**config.mk**
```make
export PLATFORM = asap7
export DESIGN_NAME = ucie_clk_repair_pattern_gen
export DESIGN_NICKNAME = d
export VERILOG_FILES = /design/src/rtl/ucie_mb_clk_pkg.sv /design/src/rtl/ucie_clk_lane_mux.sv /design/src/rtl/ucie_clk_repair_pattern_gen.sv
export SDC_FILE = /design/constraint.sdc
export NUM_CORES = 1
export LEC_CHECK = 0
export BUFFER_PORTS_ARGS = -buffer_cell BUFx2_ASAP7_75t_R
export CELL_PAD_IN_SITES_DETAIL_PLACEMENT = 0
export CELL_PAD_IN_SITES_GLOBAL_PLACEMENT = 1
export CORE_MARGIN = 1.2
export CORE_UTILIZATION = 43
export CORNER = BC
export CTS_CLUSTER_SIZE = 24
export DETAILED_ROUTE_END_ITERATION = 8
export PLACE_DENSITY = 0.87
export SLEW_MARGIN = 20
export SYNTH_ARGS = -nofsm -noshare
export SYNTH_HDL_FRONTEND = slang
export SYNTH_SLANG_ARGS = --single-unit
```
**constraint.sdc**
```tcl
# times in ps, capacitances in fF
create_clock -name i_sys_clk -period 270 [get_ports i_sys_clk]
set_clock_uncertainty 20 [all_clocks]
set_input_delay 27 -clock i_sys_clk [delete_from_list [all_inputs] [get_ports i_sys_clk]]
set_output_delay 27 -clock i_sys_clk [all_outputs]
set_load 3 [all_outputs]
```
**src/rtl/ucie_mb_clk_pkg.sv**
```systemverilog
// Shared types and constants for the mainband forwarded-clock lane logic.
package ucie_mb_clk_pkg;

    typedef enum logic [1:0] {
        IDLE     = 2'd0,
        BURST_HI = 2'd1,
        BURST_LO = 2'd2,
        DONE     = 2'd3
    } clk_rep_state_t;

    localparam int UCIE_CLK_HIGH_CYC = 32;
    localparam int UCIE_CLK_LOW_CYC  = 16;
    localparam int UCIE_CLK_LANES    = 3;

    // Lane positions within the forwarded-clock bundle.
    localparam int CKP = 0;
    localparam int CKN = 1;
    localparam int TRK = 2;

endpackage

```
**src/rtl/ucie_clk_lane_mux.sv**
```systemverilog
// Per-lane selection between the registered repair pattern and the forwarded
// clocks, with strobe-mode gating of the forwarded clocks.
module ucie_clk_lane_mux #(
    parameter int NUM_LANES = 3
) (
    input  logic [NUM_LANES-1:0] fwd_clk,
    input  logic                 mode,
    input  logic                 valid,
    input  logic                 repair,
    input  logic [NUM_LANES-1:0] rep_lane,
    output logic [NUM_LANES-1:0] lane
);

    always_comb begin
        lane = fwd_clk & {NUM_LANES{valid | mode}};
        if (repair) begin
            lane = rep_lane;
        end
    end

endmodule

```
**src/rtl/ucie_clk_repair_pattern_gen.sv**
```systemverilog
// Forwarded-clock lane driver: normal-regime clock forwarding, or a counted
// burst pattern on a latched lane subset for clock-lane repair/reversal checks.
module ucie_clk_repair_pattern_gen
    import ucie_mb_clk_pkg::*;
#(
    parameter int NUM_LANES = UCIE_CLK_LANES,
    parameter int HIGH_CYC  = UCIE_CLK_HIGH_CYC,
    parameter int LOW_CYC   = UCIE_CLK_LOW_CYC,
    parameter int CNT_W     = 6,
    parameter int ITER_W    = 13
) (
    input  logic                 i_sys_clk,
    input  logic                 i_rst_n,
    input  logic [NUM_LANES-1:0] i_fwd_clk,
    input  logic                 i_mode,
    input  logic                 i_valid,
    input  logic                 i_repair,
    input  logic                 i_start,
    input  logic                 i_abort,
    input  logic [ITER_W-1:0]    i_iterations,
    input  logic [NUM_LANES-1:0] i_lane_mask,
    output logic [NUM_LANES-1:0] o_lane,
    output logic [NUM_LANES-1:0] o_det_en,
    output logic                 o_busy,
    output logic                 o_done
);

    // Control protocol: i_start is a request accepted only in IDLE (no ready
    // handshake; starts elsewhere are dropped). i_abort wins over everything
    // and ends the sequence silently. o_done pulses once per completed run.
    clk_rep_state_t       state_q, state_d;
    logic                 phase_q, phase_d;
    logic [CNT_W-1:0]     cyc_q, cyc_d;
    logic [ITER_W-1:0]    burst_q, burst_d;
    logic [ITER_W-1:0]    iter_q, iter_d;
    logic [NUM_LANES-1:0] mask_q, mask_d;
    logic [NUM_LANES-1:0] det_en_q, det_en_d;
    logic [NUM_LANES-1:0] rep_lane;

    always_ff @(posedge i_sys_clk or negedge i_rst_n) begin
        if (!i_rst_n) begin
            state_q  <= IDLE;
            phase_q  <= 1'b0;
            cyc_q    <= '0;
            burst_q  <= '0;
            iter_q   <= '0;
            mask_q   <= '0;
            det_en_q <= '0;
        end else begin
            state_q  <= state_d;
            phase_q  <= phase_d;
            cyc_q    <= cyc_d;
            burst_q  <= burst_d;
            iter_q   <= iter_d;
            mask_q   <= mask_d;
            det_en_q <= det_en_d;
        end
    end

    always_comb begin
        state_d = state_q;
        phase_d = phase_q;
        cyc_d   = cyc_q;
        burst_d = burst_q;
        iter_d  = iter_q;
        mask_d  = mask_q;
        if (i_abort) begin
            state_d = IDLE;
            phase_d = 1'b0;
            cyc_d   = '0;
            burst_d = '0;
        end else begin
            case (state_q)
                IDLE: begin
                    if (i_start) begin
                        mask_d  = i_lane_mask;
                        iter_d  = i_iterations;
                        phase_d = 1'b0;
                        cyc_d   = '0;
                        burst_d = '0;
                        state_d = (i_iterations == '0) ? DONE : BURST_HI;
                    end
                end
                BURST_HI: begin
                    // An even toggle count leaves phase low on the hand-off.
                    phase_d = ~phase_q;
                    if (cyc_q == CNT_W'(HIGH_CYC - 1)) begin
                        cyc_d   = '0;
                        state_d = BURST_LO;
                    end else begin
                        cyc_d = cyc_q + CNT_W'(1);
                    end
                end
                BURST_LO: begin
                    phase_d = 1'b0;
                    if (cyc_q == CNT_W'(LOW_CYC - 1)) begin
                        cyc_d = '0;
                        // iter_q is nonzero here, so iter_q - 1 cannot wrap.
                        if (burst_q == iter_q - ITER_W'(1)) begin
                            state_d = DONE;
                        end else begin
                            burst_d = burst_q + ITER_W'(1);
                            state_d = BURST_HI;
                        end
                    end else begin
                        cyc_d = cyc_q + CNT_W'(1);
                    end
                end
                DONE: begin
                    state_d = IDLE;
                end
                default: begin
                    state_d = IDLE;
                end
            endcase
        end
        det_en_d = ((state_d == BURST_HI) || (state_d == BURST_LO)) ? mask_d : '0;
    end

    assign rep_lane = phase_q ? mask_q : '0;
    assign o_det_en = det_en_q;
    assign o_busy   = (state_q == BURST_HI) || (state_q == BURST_LO);
    assign o_done   = (state_q == DONE);

    ucie_clk_lane_mux #(
        .NUM_LANES (NUM_LANES)
    ) u_lane_mux (
        .fwd_clk  (i_fwd_clk),
        .mode     (i_mode),
        .valid    (i_valid),
        .repair   (i_repair),
        .rep_lane (rep_lane),
        .lane     (o_lane)
    );

endmodule

```
==> results by group <==
Status
  – Status: finished, violations left
  – Failing checks: negative hold slack, negative setup slack

Power
  – Lkg Pwr: 28.3 nW
  – Power Density: 10800 nW/um2
  – Worst vdd ir: 0.00369 V

Die
  – Starting Density: 0.443
  – Chip width: around 12 um
  – Core region area: 90.8 um2
  – Die area: 146 um2
  – Rows: 35
  – I/O pin cnt: 34
  – Die extent in y: about 12 um

Clock tree
  – CTS tree: built
  – Clock Path Buffers: 2
  – Root Buffer: BUFx2
  – Cts repair resizes: 0
  – CTS clk-pin slew, worst paths: 28 ps
  – Clock Sinks: 41
  – Num CTS Buffers: 5
  – Clock Latency Late Sink: 40 ps
  – CTS H-tree depth: 2

Cells and area
  – Area growth syn-to-layout: 27.9%
  – # diodes: 0
  – Nets: about 460
  – Share of cells above drive strength 1: 0.406
  – FILL cells: 463
  – Finished Cell Area: 51.4 um2
  – Final Util: 0.566

Synthesis
  – Xor/xnor share of the synthesized area: 0.0736
  – Share of the synthesized area in the top cell type: 0.387
  – Distinct cells, synth: 34
  – Synth area leaders: DFFASRHQNx1 (39%), NOR2x1 (6.1%), AO32x1 (4.1%)
  – Post-Synthesis Cells: ~300
  – Cell taking the most area after synthesis: DFFASRHQNx1
  – Mapped cell area: 40.2 um2
  – Simple-gate portion of the synthesized area: 0.264
  – Post-synthesis register bit count: 41
  – Largest family of logic cells by synthesized area: simple AND/OR/NAND/NOR gates
  – Register area share after synthesis: 0.387
  – Avg Inst Size Synth: 0.135 um2
  – Adder-Cell Fraction of Synth Area: 0
  – Compound-Gate Fraction of Synth Area: 0.196
  – Ys Warns: 1

Timing
  – Final period util: 1.02
  – Worst path setup slack after routing: -4.88 ps
  – Max Clk Rate: 3.64 GHz
  – Fin crit period: 275 ps
  – Fin. Hold Viols: 1
  – Setup-failing EPs final: 5
  – Worst-margin pin slew: 139 ps
  – Hold_ws: -1.67 ps
  – Slew headroom: 0.565
  – Final number of max-transition violations: 0
  – RSZ-0062 raised after global routing: true

Critical path
  – Worst EP arrival: 281 ps
  – Crit-path max FO: 13
  – FF-to-FF setup slack: -5 ps
  – Crit path kind: reg2reg
  – CP Launch Type: register
  – Reg2Reg Depth: 9
  – Worst EP required: 276 ps
  – Worst reg2reg startpoint: iter_q[2]$_DFFE_PN0P_
  – Worst Setup End Kind: register
  – Worst R2R End: burst_q[1]$_DFFE_PN0P_

Global routing
  – Overflow after GRT: 0
  – Largest net degree at the start of global routing: 42
  – Vias in the first global route: 3047
  – GR Util All Layers: 0.0705
  – First-pass GRT wire length: ~1.4 mm

Placement
  – Post-Place Cell Area: 47.5 um2
  – Pre-CTS setup slack: -2.06 ps
  – Routability cong.: 0.543
  – Input/output buffers: 33
  – DP Wirelength: 614 um

Route
  – Detailed Route Iter0 Violations: 98
  – Antenna-violating nets left: 0
  – Detailed Route WL: 820 um
  – Drt via density: 6.33
  – DR WL/cell: 1.63 um
  – Router iterations before antenna repair: 2
  – Via count: approximately 3200
  – DRC: 0

Job
  – Max Cap Violations: 0

Worst hold path
  – Worst hold-check path type: in2async
## kinds of logic (layout without fill, tap and decap cells)
| group | count (synthesis) | in the layout |
|---|---|---|
| flip-flops | 41 | 41 |
| buffers and inverters | 51 | 146 |
| XOR/XNOR | 18 | 18 |
| AO/OA/AOI/OAI | 73 | 73 |
| other | 1 | 41 |
| AND/OR/NAND/NOR | 114 | 114 |
## registers in the layout, indices dropped and copies added (netlist names)
signal,count
iter_q,13
mask_q,3
cyc_q,6
phase_q,1
state_q,2
o_det_en,3
burst_q,13
## cell type report
class / count / area (um2) / area share
clock buffer: 8 / 0.948 / 0.0184
inverter: 35 / 1.53 / 0.0298
multi-input combinational: 205 / 21.4 / 0.417
sequential: 41 / 15.5 / 0.302
tap: 70 / 2.04 / 0.0397
tie: 41 / 1.79 / 0.0349
timing repair buffer: 103 / 8.14 / 0.158
## critical path: stages (launching register included)
cell and delay (ps):
DFFASRHQNx1 46, AND4x1 29, BUFx6f 18, AND4x1 24, XNOR2x2 22, INVx1 5, OR5x1 42, AOI21x1 14
BUFx6f 18, AO221x1 22
## timing repair
action                                 4_1_cts  5_1_grt
gates cloned                                 1        0
setup buffers                                2        0
endpoints found under the hold margin       60        4
hold buffers                                34        4
pin swaps                                    0        2
setup endpoints to repair                    6       17
## where the power goes
part	switching [W]	internal (W)
registers	0.0000160	0.000182
logic	0.0000930	0.000108
clock network	0.0000750	0.0000834
## cells in the mapped netlist
library cell / number
DFFASRHQNx1: 41
INVx1: 35
NOR2x1: 28
AO21x1: 18
AND2x2: 16
OR3x1: 15
AO32x1: 14
AND3x1: 11
NAND2x1: 11
AO21x2: 10
OA21x2: 10
BUFx2: 9
OR2x2: 9
OR4x1: 8
AND4x1: 7
AOI21x1: 7
XOR2x2: 7
XNOR2x2: 6
OA211x2: 5
OAI21x1: 5
XNOR2x1: 5
BUFx6f: 3
NAND3x1: 3
AND5x1: 2
AO221x1: 2
AOI211x1: 2
BUFx3: 2
AND3x2: 1
BUFx12f: 1
BUFx4f: 1
NOR3x1: 1
OR4x2: 1
OR5x1: 1
TIEHIx1: 1
## cells in the final DEF (no fill, tap or decap)
cell type	netlist	routed
OR4x2	1	1
OA211x2	5	5
NAND3x1	3	3
BUFx3	2	28
OR3x1	15	15
BUFx6f	3	3
AND4x1	7	7
AND3x1	11	11
AND2x2	16	16
XNOR2x2	6	6
XNOR2x1	5	5
NOR3x1	1	1
AO21x1	18	18
BUFx12	0	1
AOI21x1	7	7
OA21x2	10	10
AO21x2	10	10
DFFASRHQNx1	41	41
AO32x1	14	14
AOI211x1	2	2
NAND2x1	11	11
INVx1	35	35
AND3x2	1	1
AO221x1	2	2
OR4x1	8	8
OR5x1	1	1
TIEHIx1	1	41
OAI21x1	5	5
XOR2x2	7	7
AND5x1	2	2
OR2x2	9	9
BUFx2	9	77
NOR2x1	28	28
BUFx8	0	2
## metrics by stage
stage | setup TNS [ps] | hold WS, ps | total power [W] | cells
after global placement | 0 | 19.4 | 0.000386 | 454
after global routing | -97.4 | 0.335 | 0.000576 | 503
after detailed placement | -6.16 | 19.8 | 0.000387 | 454
after CTS | -20.6 | 0.197 | 0.000558 | 499
final | -21.6 | -1.67 | 0.000558 | 503
after floorplan | -227 | -9.90 | 0.000343 | 338
## worst max-delay path by stage
stage / from / cells past startpoint / end / slack, ps
floorplan: iter_q[2]$_DFFE_PN0P_ / 10 / burst_q[11]$_DFFE_PN0P_ / -18
global placement: iter_q[3]$_DFFE_PN0P_ / 9 / o_det_en[0]$_DFF_PN0_ / 1
detailed placement: iter_q[3]$_DFFE_PN0P_ / 9 / o_det_en[1]$_DFF_PN0_ / -2
CTS: iter_q[3]$_DFFE_PN0P_ / 9 / o_det_en[0]$_DFF_PN0_ / -5
global route: iter_q[2]$_DFFE_PN0P_ / 9 / burst_q[1]$_DFFE_PN0P_ / -10
finish: iter_q[2]$_DFFE_PN0P_ / 9 / burst_q[1]$_DFFE_PN0P_ / -5
## metal layers
metal / wire (um) / track usage
M6: 0 / 0
M7: 0 / 0
M5: 27 / 0.0195
M2: 296 / 0.149
M3: 438 / 0.154
M4: 57 / 0.0184
No activity file was read; power rests on OpenSTA's default activity.
